[config.mk]
export PLATFORM = ihp-sg13g2
export DESIGN_NAME = ifetch
export DESIGN_NICKNAME = d
export VERILOG_FILES = /design/src/rtl/wi23_defs.sv /design/src/rtl/ifetch_q.sv /design/src/rtl/ifetch.sv
export SDC_FILE = /design/constraint.sdc
export NUM_CORES = 1
export LEC_CHECK = 0
export ABC_AREA = 1
export ABC_CLOCK_PERIOD_IN_PS = 1200
export BUFFER_PORTS_ARGS = -buffer_cell sg13g2_buf_2
export CORE_ASPECT_RATIO = 1.4
export CORE_MARGIN = 20
export CORE_UTILIZATION = 50
export DETAILED_ROUTE_END_ITERATION = 6
export PLACE_DENSITY = 0.73
export SLEW_MARGIN = 40
export SYNTH_ARGS = -nofsm -noshare
export SYNTH_HDL_FRONTEND = slang
export SYNTH_SLANG_ARGS = --single-unit
[constraint.sdc]
create_clock -name clk -period 1.2 [get_ports clk]
set_input_delay 0.18 -clock clk [delete_from_list [all_inputs] [get_ports clk]]
set_output_delay 0.18 -clock clk [all_outputs]
set_load 0.005 [all_outputs]
[src/rtl/wi23_defs.sv]
// Shared instruction-memory geometry and the fetch-queue entry format
// used by the instruction fetch unit.
package wi23_defs;

    localparam int IMEM_DEPTH = 8;
    localparam int IMEM_WIDTH = 16;

    typedef struct packed {
        logic [IMEM_DEPTH-1:0] pc;
        logic [IMEM_WIDTH-1:0] inst;
    } fetch_entry_t;

endpackage

[src/rtl/ifetch_q.sv]
// Generic synchronous FIFO with a registered head, flush and async active-low reset.
// The head register holds its last value when the queue runs empty.
module ifetch_q #(
    parameter int WIDTH = 8,
    parameter int DEPTH = 2
) (
    input  logic             clk,
    input  logic             rst_n,
    input  logic             flush,
    input  logic             push,
    input  logic [WIDTH-1:0] din,
    input  logic             pop,
    output logic [WIDTH-1:0] dout,
    output logic             valid,
    output logic             full
);
    localparam int PTR_W = (DEPTH > 1) ? $clog2(DEPTH) : 1;
    localparam int CNT_W = $clog2(DEPTH + 1);

    logic [WIDTH-1:0] mem [DEPTH];
    logic [PTR_W-1:0] rd_ptr_reg, wr_ptr_reg, rd_ptr_next;
    logic [CNT_W-1:0] count_reg, count_after_pop;
    logic [WIDTH-1:0] dout_reg, dout_next;
    logic             do_pop, do_push;

    assign valid   = (count_reg != '0);
    assign full    = (count_reg == CNT_W'(DEPTH));
    assign dout    = dout_reg;
    assign do_pop  = pop && valid && !flush;
    assign do_push = push && (!full || do_pop) && !flush;

    // Next head comes from storage unless the entry being pushed becomes the head.
    always_comb begin
        rd_ptr_next     = rd_ptr_reg + PTR_W'(do_pop);
        count_after_pop = count_reg - CNT_W'(do_pop);
        dout_next       = dout_reg;
        if (count_after_pop != '0) begin
            dout_next = mem[rd_ptr_next];
        end else if (do_push) begin
            dout_next = din;
        end
    end

    always_ff @(posedge clk or negedge rst_n) begin
        if (!rst_n) begin
            rd_ptr_reg <= '0;
            wr_ptr_reg <= '0;
            count_reg  <= '0;
            dout_reg   <= '0;
        end else if (flush) begin
            rd_ptr_reg <= '0;
            wr_ptr_reg <= '0;
            count_reg  <= '0;
        end else begin
            rd_ptr_reg <= rd_ptr_next;
            wr_ptr_reg <= wr_ptr_reg + PTR_W'(do_push);
            count_reg  <= count_after_pop + CNT_W'(do_push);
            dout_reg   <= dout_next;
        end
    end

    always_ff @(posedge clk) begin
        if (do_push) begin
            mem[wr_ptr_reg] <= din;
        end
    end

endmodule

[src/rtl/ifetch.sv]
// Instruction fetch: PC register, fetch/redirect control and a small instruction queue.
// Optional fetch-event counter enabled by defining IFETCH_PERF_EN.
module ifetch
    import wi23_defs::*;
#(
    parameter logic [IMEM_DEPTH-1:0] RESET_PC = '0,
    parameter int                    QDEPTH   = 2
) (
    input  logic                  clk,
    input  logic                  rst_n,
    output logic [IMEM_DEPTH-1:0] imem_addr_o,
    input  logic [IMEM_WIDTH-1:0] imem_inst_i,
    input  logic                  stall_i,
    input  logic                  redirect_i,
    input  logic [IMEM_DEPTH-1:0] redirect_pc_i,
    output logic                  inst_valid_o,
    input  logic                  inst_ready_i,
    output logic [IMEM_WIDTH-1:0] inst_o,
    output logic [IMEM_DEPTH-1:0] pc_o
`ifdef IFETCH_PERF_EN
    ,
    output logic [31:0]           fetch_cnt_o
`endif
);
    logic [IMEM_DEPTH-1:0] pc_reg;
    logic                  q_full;
    logic                  pop;
    logic                  fetch;
    fetch_entry_t          push_entry;
    fetch_entry_t          head_entry;

    assign imem_addr_o = pc_reg;
    assign pop         = inst_valid_o && inst_ready_i;
    assign fetch       = !stall_i && !redirect_i && (!q_full || pop);
    assign push_entry  = '{pc: pc_reg, inst: imem_inst_i};
    assign inst_o      = head_entry.inst;
    assign pc_o        = head_entry.pc;

    // Redirect wins over everything: the fetch for this cycle is dropped.
    always_ff @(posedge clk or negedge rst_n) begin
        if (!rst_n) begin
            pc_reg <= RESET_PC;
        end else if (redirect_i) begin
            pc_reg <= redirect_pc_i;
        end else if (fetch) begin
            pc_reg <= pc_reg + IMEM_DEPTH'(1);
        end
    end

    ifetch_q #(
        .WIDTH ($bits(fetch_entry_t)),
        .DEPTH (QDEPTH)
    ) u_q (
        .clk   (clk),
        .rst_n (rst_n),
        .flush (redirect_i),
        .push  (fetch),
        .din   (push_entry),
        .pop   (pop),
        .dout  (head_entry),
        .valid (inst_valid_o),
        .full  (q_full)
    );

`ifdef IFETCH_PERF_EN
    logic [31:0] fetch_cnt_reg;

    always_ff @(posedge clk or negedge rst_n) begin
        if (!rst_n) begin
            fetch_cnt_reg <= '0;
        end else if (fetch && (fetch_cnt_reg != 32'hFFFF_FFFF)) begin
            fetch_cnt_reg <= fetch_cnt_reg + 32'd1;
        end
    end

    assign fetch_cnt_o = fetch_cnt_reg;
`endif

endmodule

==> results of run 1 <==
-- synthesized netlist by cell type --
cell / count / share of area, %
sg13g2_nand2b_1: 15 / 1.8
sg13g2_buf_1: 9 / 0.88
sg13g2_buf_4: 4 / 0.78
sg13g2_nand2_2: 7 / 1.0
sg13g2_a22oi_1: 7 / 1.0
sg13g2_nor2_1: 24 / 2.3
sg13g2_and2_1: 2 / 0.24
sg13g2_o21ai_1: 55 / 6.7
sg13g2_buf_8: 4 / 1.3
sg13g2_nand2_1: 96 / 9.4
sg13g2_tiehi: 1 / 0.098
sg13g2_nor2_2: 18 / 2.6
sg13g2_inv_2: 1 / 0.098
sg13g2_inv_4: 4 / 0.59
sg13g2_nand4_1: 1 / 0.15
sg13g2_inv_1: 30 / 2.2
sg13g2_dfrbpq_1: 84 / 56
sg13g2_buf_2: 5 / 0.61
sg13g2_nor4_1: 1 / 0.15
sg13g2_nand3_1: 30 / 3.7
sg13g2_nor3_1: 3 / 0.37
sg13g2_a21oi_1: 22 / 2.7
sg13g2_nand3b_1: 16 / 2.7
sg13g2_a21oi_2: 11 / 2.2
sg13g2_xnor2_1: 4 / 0.78
-- worst paths after layout --
kind	from	to	cells after the start
min	redirect_i	u_q.rd_ptr_reg	2
max	u_q.count_reg[1]	u_q.dout[8]	8
max reg2reg	u_q.count_reg[1]	u_q.dout[8]	8
min in group asynchronous	rst_n	u_q.dout[5]	1
min reg2reg	u_q.mem[1][12]	u_q.mem[1][12]	2
max in group asynchronous	rst_n	u_q.dout[8]	2
-- metal layers --
layer | vias up | track usage (%) | routed length, um
Metal1 | 1846 | - | -
Metal2 | 1517 | 20.9 | 8090
Metal3 | 59 | 11.2 | 5710
Metal4 | 0 | 0.105 | 375
Metal5 | - | 0 | 0
-- per-stage QoR --
| step | cell area [um2] | setup TNS (ns) | utilization, % | instances | power, uW |
|---|---|---|---|---|---|
| finish | 9390 | 0 | 65.4 | 624 | 8760 |
| global route | 9390 | 0 | 65.4 | 624 | 9100 |
| CTS | 9380 | 0 | 65.3 | 624 | 8820 |
| detailed placement | 8570 | -0.0175 | 59.6 | 595 | 5860 |
| global placement | 8570 | 0 | 59.6 | 595 | 5820 |
| floorplan | 7750 | 0 | - | 501 | 5390 |
-- critical path: stages (launching register included) --
cell,delay (ns)
sg13g2_dfrbpq_1,0.22
sg13g2_nand3_1,0.13
sg13g2_nand2_2,0.07
sg13g2_inv_4,0.06
sg13g2_a21oi_2,0.13
sg13g2_buf_2,0.16
sg13g2_buf_2,0.13
sg13g2_nand2_1,0.06
sg13g2_nand2_1,0.04
-- cells by family after synthesis --
logic type	Yosys count	synth area share (%)
buffers and inverters	57	6.44
AO/OA/AOI/OAI	95	12.6
XOR/XNOR	4	0.783
AND/OR/NAND/NOR	213	24.6
other	1	0.0979
flip-flops	84	55.5
-- power by group --
group / total [uW] / internal [uW] / switching, uW
combinational: 1040 / 491 / 548
sequential: 4790 / 4560 / 236
clock: 2930 / 2020 / 903
total: 8760 / 7070 / 1690
-- repair_timing --
| action | in CTS | in global routing |
|---|---|---|
| hold endpoints to repair | 0 | 0 |
| gates resized for setup | 0 | 4 |
| setup endpoints to repair | 0 | 22 |
-- area by class of cell --
type / instances / share of cell area, %
Sequential cell: 84 / 43.8
Clock buffer: 17 / 7.98
Timing Repair Buffer: 116 / 11.5
Tie cell: 48 / 3.71
Inverter: 35 / 2.28
Clock inverter: 12 / 0.696
Multi-Input combinational cell: 312 / 30.0
==> results summary, run 1 <==
The ratio of final minimum period to clock period came out at 92.7%. The number of antenna repair diodes is 0. The number of buffers added to fix hold violations after cts is 0. The final net count came out at 643. For this design the static power due to leakage is 0.372 uW. The post-route netlist has 23.4% of its cells at a drive strength greater than 1.

After detailed routing, the average wire length per cell comes to 22.7 um. The maximum number of pins on one net before global-route repair came out at 17. The initial utilization of the core area, before any placement, comes to 51.6%. In the final layout, the multi-input gates occupy 2820 um2. The tap cell count came out at 0.

The setup slack at placement is -0.00884 ns. The worst ir drop on vdd is 12.1 mV. The flow ran to the end, but the final reports show violations. The Yosys warning count came out at 1. The worst-skew pair later-pin latency came out at 0.30 ns. The maximum root-to-sink buffer count came out at 2. The via density per instance is 5.48.

The footprint of the flip-flops and latches is 4120 um2. The post-detailed-route count of antenna-violating nets came out at 0. In this run the vertical extent of the chip is 184 um. The floorplan step defined a die boundary enclosing 26300 um2. The worst hold slack across all endpoints came out at 0.0598 ns. The tightest min-delay check is of the in2reg type. The global-route wire length before repair came out at 22700 um.

The first detailed-routing pass took 4 iterations. The arrival time reported for the critical path endpoint is 1.29 ns. The final hold violation count is 0. The number of global-route vias before repair is 3577. In this run, CTS created clock tree buffers numbering 17. The combined global-route utilization of all metal layers is 7.79%. The layout overhead on the synthesized area is 26.7%. The average instance area after synthesis came out at 16.3 um2. The flip-flop count of the largest register after layout came out at 48. Counting the fill cells in the layout gives 737.

STA classifies the critical path startpoint as a register. The checks that failed: fanout limit. The number of placement rows is 37. The power per cell area came out at 933 nW/um2. On the final layout, the worst clock skew is 0.0118 ns. The sequential element share of the synthesized area is 55.5%. In the layout the commonest cells are 95 x sg13g2_nand2_1, 83 x sg13g2_dfrbpq_1, 77 x sg13g2_buf_2, 55 x sg13g2_o21ai_1, 48 x sg13g2_tiehi.

The count of boundary I/O pins is 62. The type of the setup path with the least slack is reg2reg. The number of port buffers is 61.

The number of buffers added for setup after CTS came out at 0. The final weighted congestion in routability-driven placement came out at 0.511. The total setup violations reported at the end of the flow is 0. Summed over all layers, the global routing overflow is 0.

The total length of routed wires is 14200 um. Synthesis produced a netlist whose cell count is 454. The core area is 14400 um2. The number of max-slew violations in the final report came to 0. The first-iteration detailed-routing DRC count came out at 204. The maximum level of the CTS H-tree is 4. Across all setup checks in the final design, the least slack found is 0.0876 ns.

The die boundary width came out at 143 um. The worst pin sits at a relative slew slack of 90.5%. After synthesis the netlist holds a flip-flop and latch count of 84. The post-detailed-route DRC marker count came out at 0. The number of antenna violations at the first check in global routing came out at 0.

The worst-case register-to-register setup slack came out at 0.09 ns. The cell sitting at the root of the clock tree is a sg13g2_buf_8. The final period demand of the worst path came out at 1.11 ns. The required time of the worst setup path is 1.37 ns. The type of destination of the critical path is a register. The max-cap violation count is 0.

The total standard cell area after synthesis came out at 7410 um2. TritonCTS built the clock tree. At the pin with the least slew margin, the transition time is 0.237 ns. The count of distinct cell types in the synthesized netlist came out at 25. The via total after detailed routing is 3422. The maximum fanout along the worst path is 8. Counting every sink on the clock net gives 84.

Based on the critical path, the design can be clocked at up to 899 MHz. The max-fanout violation count came out at 1. Setup repair after global routing left no endpoint under its margin. Leaving out fill and tap cells, the most frequent cell in the layout is sg13g2_nand2_1. The clock-pin transition on the worst setup and hold timing paths is 0.03 ns. The half-perimeter wire length of the detailed placement result is 10800 um.
Note: power is estimated with default switching activity, not from simulation.
==> run 2, diff against run 1 <==
Settings changed: SYNTH_HIERARCHICAL set to 1.
==> run 2 against run 1 <==
Effect of this change: die area fell by 0.42%; critical path type unchanged; clock skew fell by 0.0062 ns; global-route usage rose by 0.95 points; highest routed layer is now Metal5; largest cell class unchanged; via count rose by 18%; maximum frequency fell by 19%; count of clock-buffer cells in the layout rose by 3; critical path depth rose by 6; the run ends with fanout limit, setup timing unresolved; flip-flop and latch count did not move; total power rose by 5.9%; synthesized cell count rose by 6.6%; non-clock buffer count rose by 42; combinational power rose by 27%.
==> results summary, run 2 <==
The clock-pin transition on the worst setup and hold timing paths came out at 0.03 ns. The cell repeated most along the worst path is sg13g2_inv_2. The synthesized netlist cell count came out at 484. The final weighted congestion in routability-driven placement is 0.518. The setup slack at placement is -0.208 ns. In this run the power density over the cells is 865 nW/um2.

The cell count after placement is 638. Measured along the y axis, the die boundary spans 184 um. Data on the critical path arrives at its endpoint at 1.54 ns. The flip-flop count of the largest register after layout came out at 48.

The final hold violation count is 0. Derived from the worst setup path, the maximum achievable clock frequency is 730 MHz. The min-delay analysis places its worst path in the category in2reg. In the final timing run, aggregate negative setup slack is -5.87 ns.

The required time of the worst setup path is 1.37 ns. The category of the worst setup path launch point is a register. The number of buffers added to fix hold violations after cts is 0.

The worst hold slack across all endpoints came out at 0.0827 ns. The total length of routed wires came out at 17100 um. The worst ir drop on vdd is 7.85 mV.

The die boundary width is 143 um. The core area came out at 14300 um2. The Yosys warning count is 4. The final design utilization is 75.0%. The checks that failed: fanout limit, setup timing. The footprint of the flip-flops and latches is 4120 um2.

The net switching share of the total power came out at 20.3%. The max-fanout violation count is 1. The final net count is 711. Summing over every cut layer, the via total after detailed routing is 4035. Clock tree synthesis selected as its root buffer the cell sg13g2_buf_8. The number of antenna violations at the first check in global routing is 0. The dominant delay contributor by cell family on the critical path is buffers and inverters. The half-perimeter wire length of the detailed placement result came out at 11100 um. The count of boundary I/O pins came out at 62. In this run the worst setup path begins at u_q/count_reg[0]. Max-cap violations in this run came to 0. Counting every sink on the clock net gives 84.

The worst-path cell with the longest stage delay is sg13g2_dfrbpq_2. The maximum fanout along the worst path is 5. The library cells used most frequently in the layout, excluding fill and tap cells, are 98 x sg13g2_nand2_1, 82 x sg13g2_dfrbpq_1, 73 x sg13g2_buf_2, 54 x sg13g2_nand3_1, 48 x sg13g2_tiehi. For this block, the initial DRC count from the detailed router was 290.

The run finished, with violations left. Entering global routing, the biggest net connects 17 pins. The worst-skew pair later-pin latency came out at 0.30 ns. In this run the most critical hold path is launched from redirect_pc_i[4]. At the pin with the least slew margin, the transition time is 0.249 ns. After detailed routing, the number of remaining DRC violations is 0. The number of antenna repair diodes is 0. The worst clock skew came out at 0.00560 ns.

Walking the worst path, the cells encountered are nor2_2 -> inv_2 -> nand2_2 -> inv_2 -> inv_2 -> nor2_2 -> o21ai_1 -> buf_2 -> nand2_2 -> buf_2 -> buf_1 -> o21ai_1 -> nand2_1 -> nand2_1. The tap cell count is 0. The via density per instance is 5.81. The worst setup path is captured at a register.

In this run the power spent charging and discharging nets is 1880 uW. The cell internal power dissipation is 7400 uW. The critical path contains buffers and inverters numbering 6 combined.

Ranked by total cell area, the synthesized netlist is headed by sg13g2_dfrbpq_1 56%, sg13g2_nand2_1 11%, sg13g2_a21oi_1 6.8%, sg13g2_nand3_1 6.6%, sg13g2_nor2_1 5.2%. The library cell with the largest summed area after synthesis is sg13g2_dfrbpq_1. The number of global-route vias before repair came to 3903.

The top-area cell type share of the netlist area came out at 55.8%. Setup repair after global routing could not meet its margin everywhere. The post-detailed-route count of antenna-violating nets is 0. The ratio of final minimum period to clock period came out at 114%. The global-route wire length before repair came out at 25400 um.

The part of the total power dissipated in the clock network is 32.0%. The total setup violations reported at the end of the flow came out at 72. Counting the buffers created by CTS gives 17. The cell leakage power came out at 0.333 uW.

The post-layout worst setup margin came out at -0.171 ns. The layout overhead on the synthesized area is 45.5%. Counting instances in the post-synthesis netlist gives the leading cell types as 114 x sg13g2_nand2_1, 84 x sg13g2_dfrbpq_1, 55 x sg13g2_a21oi_1, 54 x sg13g2_nand3_1, 53 x sg13g2_nor2_1. The dominant synthesized flop cell is sg13g2_dfrbpq_1.

The total standard cell area after synthesis came out at 7370 um2. The first detailed-routing pass ran for 4 iterations. The maximum level of the CTS H-tree is 4.

By instance count, the leading cell after synthesis is sg13g2_nand2_1. The count of distinct cell types in the synthesized netlist came out at 26. The number of placement rows is 37. The number of storage elements in the synthesis netlist came out at 84. The number of max-slew violations in the final report is 0. After the flow finishes, the layout carries non-filler instances totaling 695. The initial cell density of the core came out at 51.6%. The routed length per instance came out at 24.6 um. The area taken by multi-input logic gates is 3010 um2.

The share of total power in sequential cells is 53.8%. The reg-to-reg critical path startpoint is u_q/count_reg[0]. The delay of the slowest critical-path stage came out at 0.19 ns. The filler cell count is 565. The floorplan die area is 26200 um2. The combined global-route utilization of all metal layers is 8.73%. The combinational power share is 14.2%. TritonCTS built the clock tree. The relative slew slack is 90.1%.

The residual overflow from global routing is 0. The layout cell share with drive strength beyond 1 is 30.4%. The number of port buffers came out at 61. The sequential element share of the synthesized area came out at 55.8%. The final period demand of the worst path came out at 1.37 ns. The critical path in this run is classified as reg2reg. The longest clock path from root to sink contains 2 buffers. Leaving out fill and tap cells, the most frequent cell in the layout is sg13g2_nand2_1. The average instance area after synthesis is 15.2 um2.
-- run 2: cell types whose count changed in the layout (fill, tap and decap cells not counted), moves of 4 or more --
cell / before / now
sg13g2_buf_2: 77 / 73
sg13g2_buf_16: 16 / 25
sg13g2_nor2_1: 23 / 27
sg13g2_nand3b_1: 16 / 1
sg13g2_buf_8: 5 / 33
sg13g2_buf_1: 31 / 41
sg13g2_nand2b_1: 15 / 3
sg13g2_a21oi_1: 22 / 44
sg13g2_nor2_2: 19 / 30
sg13g2_o21ai_1: 55 / 31
sg13g2_nand3_1: 30 / 54
sg13g2_nand2_2: 8 / 21
sg13g2_inv_2: 1 / 5
-- run 2: cell families after synthesis --
logic type	Yosys count	share of synthesized area (%)
buffers and inverters	65	6.28
XOR/XNOR	1	0.197
AO/OA/AOI/OAI	93	11.7
flip-flops	84	55.8
other	1	0.0985
AND/OR/NAND/NOR	240	25.9
-- run 2: timing repair --
item,CTS,global route
pin swaps,28,13
setup endpoints to repair,73,83
hold endpoints to repair,0,0
setup buffers,25,7
cloned,0,0
gates resized for setup,92,21
-- run 2: worst paths after layout --
check,end,slack [ns],cells after the start
max in group asynchronous,u_q/dout[2],0.75,2
hold reg to reg,u_q/dout[2],0.29,2
min in group asynchronous,u_q/dout[20],0.13,1
hold / removal,imem_addr_o[4],0.08,3
setup / recovery,u_q/dout[22],-0.17,14
setup reg to reg,u_q/dout[22],-0.17,14
-- run 2: worst min-delay path, stage by stage --
cell	delay, ns
sg13g2_buf_2	0.06
sg13g2_nand2_1	0.03
sg13g2_nand3_1	0.07
-- run 2: power groups by stage --
stage / combinational, uW / clock, uW / sequential [uW]
after floorplan: 593 / 0 / 4900
after global placement: 1030 / 0 / 4950
after detailed placement: 1060 / 0 / 4970
after CTS: 1230 / 3000 / 4980
after global routing: 1470 / 3110 / 5050
final: 1320 / 2970 / 4990
-- run 2: area by class of cell --
type / count / share of cell area (%)
Clock buffer: 20 / 7.19
Clock inverter: 12 / 0.609
Inverter: 39 / 2.11
Multi-Input combinational cell: 334 / 28.0
Sequential cell: 84 / 38.4
Tie cell: 48 / 3.25
Timing Repair Buffer: 158 / 20.4
-- run 2: through the flow --
| step | total power, uW | cell area, um2 |
|---|---|---|
| 2_1_floorplan | 5490 | 7740 |
| 3_3_place_gp | 5980 | 8930 |
| 3_5_place_dp | 6030 | 8940 |
| 4_1_cts | 9220 | 10600 |
| 5_1_grt | 9620 | 10700 |
| 6_report | 9280 | 10700 |
-- run 2: layer usage --
layer | wire, um | GRT usage (%) | vias to the layer above
Metal2 | 9650 | 23.9 | 1834
Metal5 | 4 | 0 | -
Metal3 | 6260 | 11.9 | 186
Metal1 | - | - | 2013
Metal4 | 1170 | 0.617 | 2
==> run 3, diff against run 2 <==
Settings changed: CTS_BUF_LIST set to sg13g2_buf_16.
==> run 3 against run 2 <==
Effect of this change: the flow still finishes with violations (fanout limit, setup timing); die area unchanged; worst setup slack worse by 0.018 ns; combinational power is 15% higher; sequential share of layout area fell by 2.1 points; wire length increased by 9.8%; register-to-register slack worse by 0.02 ns; flip-flop and latch count unchanged; critical path depth unchanged; worst hold slack better by 0.083 ns; count of clock-buffer cells in the layout is 3 lower; global-route usage barely moved; critical endpoint is now u_q/dout[1]; largest cell class unchanged; largest power group unchanged.
==> results summary, run 3 (synthesis results as in run 2) <==
Global routing used 8.69% of the available tracks across all layers. The via total after detailed routing is 4222. The routing usage on Metal4 came out at 0.546%. The post-layout worst setup margin is -0.189 ns. After detailed placement, the design holds a cell count of 638. The worst ir drop on vdd is 10.2 mV. The flow ran to the end, but the final reports show violations.

The total setup violations reported at the end of the flow is 68. The worst hold path startpoint is redirect_pc_i[3]. The post-detailed-route DRC marker count came out at 0.

The delay of the slowest critical-path stage is 0.20 ns. The maximum level of the CTS H-tree came out at 4. The worst hold path was traced through 3 stages. The half-perimeter wire length of the detailed placement result is 11100 um. The number of non-filler instances in the completed layout is 697. The post-detailed-route count of antenna-violating nets came out at 0. The maximum root-to-sink buffer count is 2.

The final design utilization came out at 79.4%. The clock-pin transition on the worst setup and hold timing paths is 0.03 ns. The cell area after placement came out at 8940 um2.

The library cell used most frequently in the layout, excluding fill and tap cells, is sg13g2_nand2_1. The clock network burns 31.5% of the power. The signal on the critical path passes through nor2_2 -> inv_2 -> nand2_2 -> inv_2 -> inv_4 -> nor2_2 -> o21ai_1 -> buf_2 -> nand2_2 -> buf_2 -> buf_8 -> o21ai_1 -> nand2_1 -> nand2_1.

Of the available clock period, the critical path in the final layout requires 116%. The endpoint of the worst-slack reg-to-reg timing path is u_q/dout[1]. The transition time at the pin with the least slew margin came out at 0.252 ns. The clock reaches the later pin of the worst-skew pair after 0.22 ns.

After global routing the overflow that remains totals 0. The net switching share of the total power came out at 21.2%. The number of global-route vias before repair is 3871. The flip-flop count of the largest register after layout is 48. The relative slew slack came out at 89.9%. Based on the critical path, the design can be clocked at up to 720 MHz. The power per cell area came out at 843 nW/um2. The Metal2 routing resource usage after global routing came out at 23.8%. The library cells used most frequently in the layout, excluding fill and tap cells, are 86 x sg13g2_nand2_1, 82 x sg13g2_dfrbpq_1, 77 x sg13g2_buf_2, 54 x sg13g2_nand3_1, 52 x sg13g2_nor2_2. The first global-routing pass estimated 25300 um of wire.

The worst hold path terminates at imem_addr_o[3]. The first detailed-routing pass ran for 5 iterations. The core area is 14300 um2. The net switching power of the design came out at 2030 uW. In this run the worst path has a maximum fanout of 4.

The floorplan step set the die height to 184 um. The floorplan has 37 rows. The first-iteration detailed-routing DRC count came out at 306. The post-route netlist has 40.6% of its cells at a drive strength greater than 1. The tap cell count came out at 0.

The maximum number of pins on one net before global-route repair is 17. The checks that failed: fanout limit, setup timing. For this design, the slowest cell found on the critical path is sg13g2_dfrbpq_2. The initial cell density of the core came out at 51.6%.

The die is 143 um wide. The number of antenna repair diodes came out at 0. The arrival time reported for the critical path endpoint is 1.48 ns. After the last flow step, the layout net total stands at 713.

The layout overhead on the synthesized area is 54.0%. STA puts the critical path data required time at 1.29 ns. Clock tree synthesis selected as its root buffer the cell sg13g2_buf_16. The number of cells on the worst reg-to-reg path is 14. The cell leakage power is 0.319 uW. The worst hold slack across all endpoints is 0.166 ns. The share of total power in sequential cells is 52.7%. The final weighted congestion in routability-driven placement is 0.518. In the global route stage, Metal3 resource usage came out at 11.8%.

In this run the critical register-to-register path is launched from u_q/count_reg[1]. The worst clock skew came out at 0.00585 ns. Setup repair after global routing could not meet its margin everywhere. The final hold violation count is 0. The number of port buffers is 61. The cell internal power dissipation is 7530 uW. The floorplan die area is 26200 um2. The worst-case register-to-register setup slack came out at -0.19 ns. The via density per instance is 6.06. The total non-filler cell area in the finished layout came out at 11400 um2. The clock net sink count is 84. The critical path is of the reg2reg type. The max-fanout violation count is 1. The worst min-delay path category is in2reg. The number of antenna violations at the first check in global routing was 0. The total clock buffers created by CTS came out at 17.

The worst setup path is captured at a register. Combinational logic burns 15.8% of the power. After detailed routing, the average wire length per cell comes to 26.9 um. The most utilized layer in the global route result is Metal2. The final layout contains routed wiring with a total length of 18800 um. The final period demand of the worst path is 1.39 ns.

The number of max-slew violations in the final report came out at 0. TritonCTS built the clock tree. The max-cap violation count is 0. STA classifies the critical path startpoint as a register.

62 I/O pins were placed.
run 3: cell types whose count changed in the layout (fill, tap and decap cells not counted), moves of 3 or more:
cell / delta
sg13g2_nand2_2: +12
sg13g2_nor2_1: -22
sg13g2_buf_16: +11
sg13g2_inv_1: +3
sg13g2_a21oi_2: +29
sg13g2_nand2_1: -12
sg13g2_buf_2: +4
sg13g2_nor2_2: +22
sg13g2_buf_8: -6
sg13g2_buf_1: -10
sg13g2_a21oi_1: -29
run 3: worst max-delay path by stage:
stage                     slack, ns              to        startpoint
after floorplan               -0.03  u_q/mem[0][21]  u_q/count_reg[1]
after global placement        -0.06  u_q/mem[0][15]  u_q/count_reg[1]
after detailed placement      -0.21  u_q/mem[1][21]  u_q/count_reg[0]
after CTS                     -0.08    u_q/dout[21]  u_q/count_reg[0]
after global routing          -0.27     u_q/dout[3]  u_q/count_reg[1]
final                         -0.19     u_q/dout[1]  u_q/count_reg[1]
run 3: final cells by class:
class	count	area, um2
clock buffers	17	771
clock inverters	15	81.6
fillers	482	2950
inverters	39	234
multi-input cells	334	3290
flip-flops and latches	84	4120
tie cells	48	348
repair buffers	160	2510
run 3: per-stage QoR:
stage	power [uW]	TNS (ns)	setup slack, ns
after CTS	9260	-2.37	-0.0803
after global routing	9890	-10.0	-0.270
after detailed placement	6030	-4.84	-0.208
final	9560	-5.51	-0.189
after floorplan	5490	-0.672	-0.0309
after global placement	5980	-1.35	-0.0583
run 3: timing repair:
item | 4_1_cts | 5_1_grt
gates resized for setup | 100 | 112
hold buffers | 0 | 0
setup buffers | 27 | 14
setup endpoints to repair | 73 | 83
pin swaps | 36 | 31
run 3: per-layer routing:
| metal | routed length [um] | share of wire (%) | vias to the layer above |
|---|---|---|---|
| Metal4 | 1520 | 8.1 | 4 |
| Metal5 | 28 | 0.15 | - |
| Metal2 | 10300 | 55 | 1948 |
| Metal3 | 6900 | 37 | 248 |
| Metal1 | - | - | 2022 |
run 3: power by group through the flow:
stage	registers, uW	logic, uW	clock network (uW)
floorplan	4900	593	0
global placement	4950	1030	0
detailed placement	4970	1060	0
CTS	4980	1250	3030
global route	5090	1650	3150
finish	5040	1520	3010
run 3: critical path: cells and delay by family (launching register included):
kind                   cells  cell delay (ns)
buffers and inverters      6             0.47
DFF                        1             0.20
and+or+nand+nor            6             0.40
AOI/OAI and AO/OA          2             0.20
